===== src/rtl/uart_tx_feeder.sv =====
// rtl/uart_tx_feeder.sv - byte FIFO feeding a UART transmitter, timing each frame from the baud select
module uart_tx_feeder #(
  parameter int DEPTH      = 16,
  parameter int DIV0       = 5208,
  parameter int DIV1       = 2604,
  parameter int DIV2       = 1302,
  parameter int DIV3       = 434,
  parameter int FRAME_BITS = 11,
  parameter int GUARD      = 2
) (
  input  logic                     clk,
  input  logic                     reset,
  input  logic [1:0]               sel,
  input  logic                     in_valid,
  input  logic [7:0]               in_data,
  output logic                     in_ready,
  output logic                     TX_start,
  output logic [7:0]               TX_DATA,
  output logic                     busy,
  output logic [$clog2(DEPTH):0]   count
);

  localparam int AW = $clog2(DEPTH);

  typedef enum logic [1:0] {IDLE, START, WAIT} state_t;

  state_t      state, state_nxt;
  logic [AW:0] wr_ptr, rd_ptr;
  logic [7:0]  mem [DEPTH];
  logic [31:0] cnt, bit_last, wait_last;
  logic        full, empty, push, pop;

  function automatic logic [31:0] div_of(input logic [1:0] s);
    case (s)
      2'b00:   div_of = 32'(DIV0);
      2'b01:   div_of = 32'(DIV1);
      2'b10:   div_of = 32'(DIV2);
      default: div_of = 32'(DIV3);
    endcase
  endfunction

  // Extra pointer MSB distinguishes full from empty when the low bits match.
  assign full     = (wr_ptr[AW] != rd_ptr[AW]) && (wr_ptr[AW-1:0] == rd_ptr[AW-1:0]);
  assign empty    = (wr_ptr == rd_ptr);
  assign in_ready = !full && !reset;
  assign push     = in_valid && in_ready;
  assign pop      = (state == IDLE) && !empty;
  assign count    = wr_ptr - rd_ptr;

  always_ff @(posedge clk) begin
    if (reset) begin
      wr_ptr <= '0;
      rd_ptr <= '0;
    end else begin
      if (push) wr_ptr <= wr_ptr + 1'b1;
      if (pop)  rd_ptr <= rd_ptr + 1'b1;
    end
  end

  always_ff @(posedge clk) begin
    if (push) mem[wr_ptr[AW-1:0]] <= in_data;
  end

  always_ff @(posedge clk) begin
    if (reset) state <= IDLE;
    else       state <= state_nxt;
  end

  always_comb begin
    state_nxt = state;
    case (state)
      IDLE:    if (!empty)              state_nxt = START;
      START:   if (cnt == bit_last)     state_nxt = WAIT;
      WAIT:    if (cnt == wait_last)    state_nxt = IDLE;
      default:                          state_nxt = IDLE;
    endcase
  end

  always_comb begin
    TX_start = (state == START);
    busy     = (state != IDLE);
  end

  // Baud is captured once per frame at load, so sel changes mid-frame are ignored.
  always_ff @(posedge clk) begin
    if (reset) begin
      cnt       <= '0;
      bit_last  <= '0;
      wait_last <= '0;
      TX_DATA   <= 8'h00;
    end else begin
      case (state)
        IDLE: begin
          if (pop) begin
            TX_DATA   <= mem[rd_ptr[AW-1:0]];
            bit_last  <= div_of(sel) - 32'd1;
            wait_last <= 32'(FRAME_BITS - 1) * div_of(sel) + 32'(GUARD) - 32'd1;
            cnt       <= '0;
          end
        end
        START:   cnt <= (cnt == bit_last) ? '0 : cnt + 32'd1;
        WAIT:    cnt <= cnt + 32'd1;
        default: cnt <= '0;
      endcase
    end
  end

endmodule


===== config.mk =====
export PLATFORM = asap7
export DESIGN_NAME = uart_tx_feeder
export DESIGN_NICKNAME = d
export VERILOG_FILES = /design/src/rtl/uart_tx_feeder.sv
export SDC_FILE = /design/constraint.sdc
export NUM_CORES = 1
export LEC_CHECK = 0
export BUFFER_PORTS_ARGS = -buffer_cell BUFx2_ASAP7_75t_R
export CORE_UTILIZATION = 56
export CORNER = TC
export DETAILED_ROUTE_END_ITERATION = 16
export PLACE_DENSITY = 0.78
export SETUP_SLACK_MARGIN = 2.0
export SYNTH_ARGS = -nofsm -noshare
export SYNTH_HDL_FRONTEND = slang
export SYNTH_SLANG_ARGS = --single-unit

===== constraint.sdc =====
# times in ps, capacitances in fF
create_clock -name clk -period 360 [get_ports clk]
set_clock_uncertainty 15 [all_clocks]
set_input_delay 54 -clock clk [delete_from_list [all_inputs] [get_ports clk]]
set_output_delay 54 -clock clk [all_outputs]
set_load 5 [all_outputs]

===== asap7_excerpts/config.mk =====
# From asap7/config.mk (excerpt)
# A value set with ?= is a default, which the design's own settings replace.
export DONT_USE_CELLS          = *x1p*_ASAP7* *xp*_ASAP7*
export DONT_USE_CELLS          += SDF* ICG*
export PLACE_DENSITY ?= 0.60
export MIN_ROUTING_LAYER       ?= M2
export MIN_CLK_ROUTING_LAYER   ?= M4
export MAX_ROUTING_LAYER       ?= M7

===== asap7_excerpts/tech.lef =====
# From asap7/lef/asap7_tech_1x_201209.lef (excerpt)
LAYER M1
  TYPE ROUTING ;
  DIRECTION VERTICAL ;
  PITCH 0.036 ;
  WIDTH 0.018 ;
END M1
LAYER M2
  TYPE ROUTING ;
  DIRECTION HORIZONTAL ;
  WIDTH 0.018 ;
  PITCH 0.045 0.036 ;
END M2
LAYER M3
  TYPE ROUTING ;
  DIRECTION VERTICAL ;
  PITCH 0.036 ;
  WIDTH 0.018 ;
END M3
LAYER M4
  TYPE ROUTING ;
  DIRECTION HORIZONTAL ;
  PITCH 0.048 ;
  WIDTH 0.024 ;
END M4
LAYER M5
  TYPE ROUTING ;
  DIRECTION VERTICAL ;
  PITCH 0.048 ;
  WIDTH 0.024 ;
END M5
LAYER M6
  TYPE ROUTING ;
  DIRECTION HORIZONTAL ;
  PITCH 0.064 ;
  WIDTH 0.032 ;
END M6
LAYER M7
  TYPE ROUTING ;
  DIRECTION VERTICAL ;
  PITCH 0.064 ;
  WIDTH 0.032 ;
  TYPE ROUTING ;
  DIRECTION VERTICAL ;
END M7
# From asap7/lef/asap7sc7p5t_28_R_1x_220121a.lef (excerpt)
SITE asap7sc7p5t
  CLASS CORE ;
  SIZE 0.054 BY 0.270 ;
END asap7sc7p5t

===== asap7_excerpts/setRC.tcl =====
# From asap7/setRC.tcl (excerpt)
# kohm/um and fF/um, for estimates until the routed wires are extracted.
set_layer_rc -layer M2 -resistance 4.62311E-02 -capacitance 1.84542E-01
set_layer_rc -layer M3 -resistance 3.63251E-02 -capacitance 1.53955E-01
set_layer_rc -layer M4 -resistance 2.03083E-02 -capacitance 1.89434E-01
set_layer_rc -layer M5 -resistance 1.93005E-02 -capacitance 1.71593E-01
set_layer_rc -layer M6 -resistance 1.18619E-02 -capacitance 1.76146E-01
set_layer_rc -layer M7 -resistance 1.25311E-02 -capacitance 1.47030E-01
set_wire_rc -signal -resistance 3.23151E-02 -capacitance 1.73323E-01
set_wire_rc -clock -resistance 5.13971E-02 -capacitance 1.44549E-01

===== asap7_excerpts/cells.lib =====
/* Excerpt of the cell library that the flow read, with its values unchanged. Cells: for some kinds
   of gate, the type with the most instances after synthesis. Some cells of the worst setup path
   after layout are included. Some of that path's arcs have their delay table, with only the index
   points near the path's slews and loads. Where several tables fit an arc's edges, the slowest sets
   its delay; tables that set no delay on this path are left out. Units and nominal conditions, the
   same in each file, are given once. Other cells, attributes and tables are omitted. */
/* asap7/lib/NLDM/asap7sc7p5t_INVBUF_RVT_TT_nldm_220122.lib.gz */
library (asap7sc7p5t_INVBUF_RVT_TT_nldm_211120) {
  delay_model : table_lookup;
  capacitive_load_unit (1,ff);
  leakage_power_unit : "1pW";
  time_unit : "1ps";
  voltage_unit : "1V";
  nom_temperature : 25;
  nom_voltage : 0.7;
  operating_conditions (PVT_0P7V_25C) {
    process : 1;
    temperature : 25;
    voltage : 0.7;
  }
  lu_table_template (delay_template_7x7_x1) {
    variable_1 : input_net_transition;
    variable_2 : total_output_net_capacitance;
  }
  cell (BUFx2_ASAP7_75t_R) {
    area : 0.0729;
    leakage_power () {
      value : 136.426;
    }
    pin (Y) {
      direction : output;
      function : "A";
    }
    pin (A) {
      direction : input;
      capacitance : 0.534279;
    }
  }
  cell (BUFx6f_ASAP7_75t_R) {
    area : 0.1458;
    pin (Y) {
      direction : output;
      function : "A";
      timing () {
        related_pin : "A";
        timing_sense : positive_unate;
        timing_type : combinational;
        cell_fall (delay_template_7x7_x1) {
          index_1 ("5, 10, 20, 40");
          index_2 ("2.88, 5.76");
          values ( \
            "15.8558, 18.1043", \
            "17.6858, 19.9362", \
            "21.2604, 23.4789", \
            "27.2737, 29.6023" \
          );
        }
      }
    }
    pin (A) {
      direction : input;
      capacitance : 1.20287;
    }
  }
  cell (INVx1_ASAP7_75t_R) {
    area : 0.04374;
    leakage_power () {
      value : 51.1588;
    }
    pin (Y) {
      direction : output;
      function : "!A";
      timing () {
        related_pin : "A";
        timing_sense : negative_unate;
        timing_type : combinational;
        cell_fall (delay_template_7x7_x1) {
          index_1 ("20, 40, 80, 160");
          index_2 ("1.44, 2.88");
          values ( \
            "13.3743, 18.4017", \
            "17.8226, 24.5832", \
            "23.7179, 33.1966", \
            "31.2389, 44.3655" \
          );
        }
      }
    }
    pin (A) {
      direction : input;
      capacitance : 0.619928;
    }
  }
}
/* asap7/lib/NLDM/asap7sc7p5t_OA_RVT_TT_nldm_211120.lib.gz */
library (asap7sc7p5t_OA_RVT_TT_nldm_211120) {
  cell (OA21x2_ASAP7_75t_R) {
    area : 0.10206;
    leakage_power () {
      value : 177.822;
    }
    pin (Y) {
      direction : output;
      function : "(A1 * B) + (A2 * B)";
    }
    pin (A1) {
      direction : input;
      capacitance : 0.554684;
    }
    pin (A2) {
      direction : input;
      capacitance : 0.584891;
    }
    pin (B) {
      direction : input;
      capacitance : 0.572654;
    }
  }
}
/* asap7/lib/NLDM/asap7sc7p5t_SEQ_RVT_TT_nldm_220123.lib */
library (asap7sc7p5t_SEQ_RVT_TT_nldm_220123) {
  lu_table_template (delay_template_7x7) {
    variable_1 : input_net_transition;
    variable_2 : total_output_net_capacitance;
  }
  cell (DFFHQNx1_ASAP7_75t_R) {
    area : 0.2916;
    leakage_power () {
      value : 229.737;
    }
    pin (QN) {
      direction : output;
      function : "IQN";
    }
    pin (CLK) {
      direction : input;
      capacitance : 0.474736;
    }
    pin (D) {
      direction : input;
      capacitance : 0.558822;
    }
    ff (IQN,IQNN) {
      clocked_on : "CLK";
      next_state : "!D";
    }
  }
  cell (DFFHQNx3_ASAP7_75t_R) {
    area : 0.32076;
    pin (QN) {
      direction : output;
      function : "IQN";
      timing () {
        related_pin : "CLK";
        timing_sense : non_unate;
        timing_type : rising_edge;
        cell_fall (delay_template_7x7) {
          index_1 ("10, 20");
          index_2 ("2.88, 5.76");
          values ( \
            "72.3184, 80.1993", \
            "75.6469, 83.527" \
          );
        }
      }
    }
    pin (CLK) {
      direction : input;
      capacitance : 0.475262;
    }
    pin (D) {
      direction : input;
      capacitance : 0.55868;
    }
    ff (IQN,IQNN) {
      clocked_on : "CLK";
      next_state : "!D";
    }
  }
}
/* asap7/lib/NLDM/asap7sc7p5t_SIMPLE_RVT_TT_nldm_211120.lib.gz */
library (asap7sc7p5t_SIMPLE_RVT_TT_nldm_211120) {
  lu_table_template (delay_template_7x7_x1) {
    variable_1 : input_net_transition;
    variable_2 : total_output_net_capacitance;
  }
  cell (FAx1_ASAP7_75t_R) {
    area : 0.20412;
    pin (CON) {
      direction : output;
      function : "(!A * !B) + (!A * !CI) + (!B * !CI)";
      timing () {
        related_pin : "A";
        timing_sense : negative_unate;
        timing_type : combinational;
        when : "(B * !CI)";
        cell_rise (delay_template_7x7_x1) {
          index_1 ("10, 20, 40");
          index_2 ("0.72, 1.44, 2.88");
          values ( \
            "21.0477, 26.8016, 38.1244", \
            "23.9436, 29.6903, 41.0582", \
            "29.1153, 35.0914, 46.5197" \
          );
        }
      }
      timing () {
        related_pin : "CI";
        timing_sense : negative_unate;
        timing_type : combinational;
        when : "(!A * B)";
        cell_rise (delay_template_7x7_x1) {
          index_1 ("20, 40, 80");
          index_2 ("0.72, 1.44");
          values ( \
            "23.0903, 28.9828", \
            "29.4827, 35.5839", \
            "38.4409, 46.6601" \
          );
        }
      }
    }
    pin (SN) {
      direction : output;
      function : "(A * B * !CI) + (A * !B * CI) + (!A * B * CI) + (!A * !B * !CI)";
    }
    pin (A) {
      direction : input;
      capacitance : 1.82696;
    }
    pin (B) {
      direction : input;
      capacitance : 1.99671;
    }
    pin (CI) {
      direction : input;
      capacitance : 1.49446;
    }
  }
  cell (NAND2x1_ASAP7_75t_R) {
    area : 0.08748;
    leakage_power () {
      value : 91.2355;
    }
    pin (Y) {
      direction : output;
      function : "(!A) + (!B)";
    }
    pin (A) {
      direction : input;
      capacitance : 0.990183;
    }
    pin (B) {
      direction : input;
      capacitance : 0.990331;
    }
  }
  cell (NAND2x2_ASAP7_75t_R) {
    area : 0.1458;
    pin (Y) {
      direction : output;
      function : "(!A) + (!B)";
      timing () {
        related_pin : "B";
        timing_sense : negative_unate;
        timing_type : combinational;
        cell_fall (delay_template_7x7_x1) {
          index_1 ("5, 10, 20");
          index_2 ("1.44, 2.88");
          values ( \
            "6.6907, 8.81824", \
            "8.28015, 10.4692", \
            "10.3667, 13.2746" \
          );
        }
      }
    }
    pin (A) {
      direction : input;
      capacitance : 1.92205;
    }
    pin (B) {
      direction : input;
      capacitance : 2.03952;
    }
  }
  cell (XNOR2x2_ASAP7_75t_R) {
    area : 0.16038;
    pin (Y) {
      direction : output;
      function : "(A * B) + (!A * !B)";
      timing () {
        related_pin : "B";
        timing_sense : negative_unate;
        timing_type : combinational;
        when : "!A";
        cell_fall (delay_template_7x7_x1) {
          index_1 ("40, 80");
          index_2 ("1.44, 2.88");
          values ( \
            "42.1618, 45.8018", \
            "47.7911, 51.4048" \
          );
        }
      }
    }
    pin (A) {
      direction : input;
      capacitance : 0.972655;
    }
    pin (B) {
      direction : input;
      capacitance : 0.940348;
    }
  }
}

Use of the excerpt's cells after synthesis
{"cell_type": "NAND2x1", "n": 217, "total_area_um2": 18.983}
{"cell_type": "DFFHQNx1", "n": 192, "total_area_um2": 55.987}
{"cell_type": "OA21x2", "n": 146, "total_area_um2": 14.901}
{"cell_type": "INVx1", "n": 101, "total_area_um2": 4.418}
{"cell_type": "BUFx2", "n": 65, "total_area_um2": 4.738}
{"cell_type": "XNOR2x2", "n": 21, "total_area_um2": 3.368}
{"cell_type": "FAx1", "n": 3, "total_area_um2": 0.612}
{"cell_type": "BUFx6f", "n": 3, "total_area_um2": 0.437}
{"cell_type": "types not in the excerpt (29)", "n": 378, "total_area_um2": 41.670}
{"cell_type": "all cells", "n": 1126, "total_area_um2": 145.115}

Worst setup path after layout, arc by arc
Extracted parasitics: loads include the wires, and delays are computed at the effective capacitance, not at the whole load.
{"block": "layout_launch", "path_type": "reg2out", "launch_clk_at_ps": 83.0}
{"cell_type": "DFFHQNx3", "arc": "CLK->QN", "edge_in_out": "rise->fall", "wire_delay_in_ps": 0.0, "in_slew_ps": 16.8, "fanout": 2, "output_load_fF": 3.59, "arc_delay_ps": 76.5}
{"cell_type": "INVx5", "arc": "A->Y", "edge_in_out": "fall->rise", "wire_delay_in_ps": 0.1, "in_slew_ps": 33.7, "fanout": 2, "output_load_fF": 2.80, "arc_delay_ps": 12.6}
{"cell_type": "NAND2x2", "arc": "B->Y", "edge_in_out": "rise->fall", "wire_delay_in_ps": 0.3, "in_slew_ps": 14.0, "fanout": 1, "output_load_fF": 1.86, "arc_delay_ps": 9.8}
{"cell_type": "FAx1", "arc": "A->CON", "edge_in_out": "fall->rise", "wire_delay_in_ps": 0.1, "in_slew_ps": 14.0, "fanout": 1, "output_load_fF": 0.83, "arc_delay_ps": 23.1}
{"cell_type": "INVx1", "arc": "A->Y", "edge_in_out": "rise->fall", "wire_delay_in_ps": 0.1, "in_slew_ps": 44.4, "fanout": 1, "output_load_fF": 1.52, "arc_delay_ps": 18.8}
{"cell_type": "FAx1", "arc": "CI->CON", "edge_in_out": "fall->rise", "wire_delay_in_ps": 0.1, "in_slew_ps": 20.9, "fanout": 1, "output_load_fF": 0.68, "arc_delay_ps": 23.1}
{"cell_type": "INVx1", "arc": "A->Y", "edge_in_out": "rise->fall", "wire_delay_in_ps": 0.0, "in_slew_ps": 42.0, "fanout": 1, "output_load_fF": 1.91, "arc_delay_ps": 20.3}
{"cell_type": "FAx1", "arc": "A->CON", "edge_in_out": "fall->rise", "wire_delay_in_ps": 0.1, "in_slew_ps": 23.3, "fanout": 1, "output_load_fF": 1.07, "arc_delay_ps": 27.6}
{"cell_type": "XNOR2x2", "arc": "B->Y", "edge_in_out": "rise->fall", "wire_delay_in_ps": 0.1, "in_slew_ps": 40.4, "fanout": 1, "output_load_fF": 1.22, "arc_delay_ps": 41.7}
{"cell_type": "BUFx6f", "arc": "A->Y", "edge_in_out": "fall->fall", "wire_delay_in_ps": 0.0, "in_slew_ps": 11.1, "fanout": 1, "output_load_fF": 5.17, "arc_delay_ps": 19.6}
{"block": "layout_path_end", "arrival_time_ps": 357.5, "t_required_ps": 291.0, "setup_slack_ps": -66.5}

==> impl_results.md <==
- Sum of negative setup slack: -486.3 ps
- CP cell instances: INVx5 -> NAND2x2 -> FAx1 -> INVx1 -> FAx1 -> INVx1 -> FAx1 -> XNOR2x2 -> BUFx6f
- Die X: 18.10 um
- Synth top area cells: DFFHQNx1 (39%), NAND2x1 (13%), OA21x2 (10%), OA211x2 (7.5%), BUFx2 (3.3%)
- M4 WL post-DR: between 200 and 250 um
- Vias per cell: 7.667
- Critical Path Max Stage Delay: 76 ps
- Pin count of the biggest net entering global routing: ~130
- Crit path arrival time: about 360 ps
- Reg clk slew, reported paths: 17 ps
- Worst skew pair latency: roughly 90 ps
- Synth top area share: 0.3858
- FILL cells: 1269
- Top delay family on crit path: flip-flops
- #FFs+latches synth: between 150 and 200
- RSZ-0062 raised after global routing: yes
- # rows: 59
- Area taken by flip-flops and latches: 56.02 sq um
- Sequential cell area fraction in the yosys report: 0.3858
- Final WL: 2748 um
- CP Launch Type: flop
- Failing checks: setup timing
- Min-Delay Endpoint: bit_last[8]
- Vias in the first global route: 8544
- Register share of total power: 0.398
- Slew HR: 0.001436
- Grt ovf: 0
- Critical path's slowest cell: DFFHQNx3
- Slew of the pin with the lowest slew margin: ~320 ps
- Clock share of power: 0.244
- Pwr Density: roughly 13000 nW/um^2
- Routed Antenna Nets: 0
- GRT Resource Usage Total: 0.1013
- Leakage: ~150 nW
- Post-route DRC: 0
- Routed wl M3: 1431 um
- Type of the worst min-delay path: in2reg
- Max Buffers Root-to-Sink: 2
- Max-Cap Viols: 0
- FFs w/ async S/R, synth: 0
- Syn. warnings: 1
- CP endpoint kind: output port
- Iter 0 DRT Violations: 222
- Peak VDD IR: around 0.0074 V
- Die footprint: around 330 sq um
- Clk sinks: 192
- Final Slew Violations: 0
- Sw frac: 0.3219
- Net switching power: 0.6599 mW
- Initial Utilization: 0.5680
- Post-synthesis net count: 1142
- Cell internal pwr: 1.390 mW
- Combinational power share: 0.358
- Die H: around 18 um
- Post-route clock period utilization: 1.185
- Fmax: 2345 MHz
- Req. time, crit path: 291 ps
- Leading register cell type out of synthesis: DFFHQNx1
- Vias post-DR: between 9000 and 10000
- Minimum clock period: 426.5 ps
- Status: complete, but fails checks
- WHS Path Cells: 4
- RR Endpoint: TX_DATA[6]
- Ant. Diodes: 0
- Area of the mapped netlist: 145.1 sq um
- Wl on M2: 1055 um
- Routed length per instance: between 2 and 2.5 um
- Clock root buffer: BUFx4
- PnR worst setup slack: -66.50 ps
- Drt pass-1 iters: 3
- CTS tree: built
- Global-route wire length before repair: 4288 um
- Largest area contributor in the netlist: DFFHQNx1
- P&R area growth vs syn: 8.479%
- Hold_ws: 12.32 ps
- Highest Signal Layer: M5
- H-Tree Depth: 4
- Hold Path Origin: sel[1]
- Final hold violation count: 0
- I/O pin cnt: 29
- Worst reg2reg path depth: 7
- CP Buf/Inv Count: 4
- Share of layout cells above drive strength 1: 0.4089
- Core footprint: 255.5 sq um
- Cell variety after synth: 37
- CP Depth: 9
- Multi-input gate area: 77.26 sq um
- CTS Buf Count: 17
- Count leader, synth: NAND2x1
- Synthesized area per cell: 0.1289 sq um
- Synth cell count leaders: NAND2x1 (217), DFFHQNx1 (192), OA21x2 (146)
- R2r setup slk: -55 ps
- CP dominant cell by count: FAx1
- Reg-to-Reg Start: rd_ptr[0]
- Maximum fanout along the worst path: 2
- Buffers on Ports: 28
- Instance count of the mapped netlist: about 1100
- Hpwl dp: 1795 um
- Fin nets: 1168
- Final setup viols: 18
- GPL Wtd Cong: 0.5613
- Crit Path Class: reg2out
## power by group through the flow
| stage | clock (mW) | combinational [mW] | sequential, mW |
|---|---|---|---|
| 3_3_place_gp | 0 | 0.675 | 0.836 |
| 3_5_place_dp | 0 | 0.679 | 0.836 |
| 6_report | 0.501 | 0.734 | 0.815 |
| 5_1_grt | 0.521 | 0.764 | 0.819 |
| 2_1_floorplan | 0 | 0.611 | 0.828 |
| 4_1_cts | 0.502 | 0.690 | 0.814 |
## routing by layer
layer	vias to the layer above	track usage
M2	5508	0.2347
M7	-	0
M1	3825	-
M6	0	0
M4	31	0.02023
M5	0	0.01856
M3	465	0.2172
## timing repair
item | 4_1_cts | 5_1_grt
resized for setup | 8 | 39
endpoints found under the hold margin | 30 | 36
endpoints found under the setup margin | 4 | 88
setup buffers | 2 | 5
cloned | 0 | 2
hold buffers | 8 | 4
pin swaps | 3 | 13
## flip-flops by register name, summed over array words and instances (netlist names)
register,cells
TX_DATA,8
bit_last,9
cnt,32
mem,128
rd_ptr,5
state,2
wait_last,3
wr_ptr,5
## worst max-delay path by stage
stage	end	from	slack (ps)
2_1_floorplan	count[4]	rd_ptr[0]	1
3_3_place_gp	count[4]	rd_ptr[0]	6
3_5_place_dp	count[4]	rd_ptr[0]	5
4_1_cts	count[4]	rd_ptr[0]	-75
5_1_grt	count[4]	rd_ptr[0]	-83
6_report	count[4]	rd_ptr[0]	-66
## worst min-delay path, cell delays in order
cell and delay [ps]:
BUFx2 16, BUFx2 25, NOR2x1 16, AOI211x1 11
## layout make-up
type | count | area share
multi-input combinational | 732 | 0.4908
sequential | 192 | 0.3558
timing repair buffer | 107 | 0.06604
inverter | 102 | 0.02880
clock buffer | 23 | 0.02760
tap | 118 | 0.02186
clock inverter | 8 | 0.009077
## logic make-up after synthesis
kind of cell | after synthesis | synth area share
xor+xnor | 37 | 0.04089
flops | 192 | 0.3858
compound gates | 300 | 0.2336
buf+inv | 202 | 0.08801
fa+ha+maj | 3 | 0.004220
simple gates | 392 | 0.2475
## through the flow
step	setup WS (ps)	instances	cell area, sq um	util	power (mW)
after floorplan	1.495	1126	145.5	-	1.438
after global placement	6.496	1230	148.3	0.5806	1.511
after detailed placement	4.791	1230	148.3	0.5806	1.516
after CTS	-75.12	1271	155.0	0.6069	2.006
after global routing	-82.61	1282	157.4	0.6162	2.104
final	-66.50	1282	157.4	0.6162	2.050
## layout by cell type (no fill, tap or decap), types with 16 or more instances in the layout
| cell type | instances |
|---|---|
| AND3x1 | 31 |
| AO21x1 | 16 |
| BUFx10 | 17 |
| BUFx2 | 39 |
| BUFx3 | 44 |
| BUFx6f | 22 |
| DFFHQNx1 | 191 |
| INVx1 | 100 |
| NAND2x1 | 205 |
| OA211x2 | 93 |
| OA21x2 | 146 |
| OAI21x1 | 17 |
| OR2x2 | 19 |
| OR3x1 | 52 |
| OR4x1 | 27 |
| XNOR2x2 | 21 |
| XOR2x2 | 16 |
(Power assumes the default switching activity.)
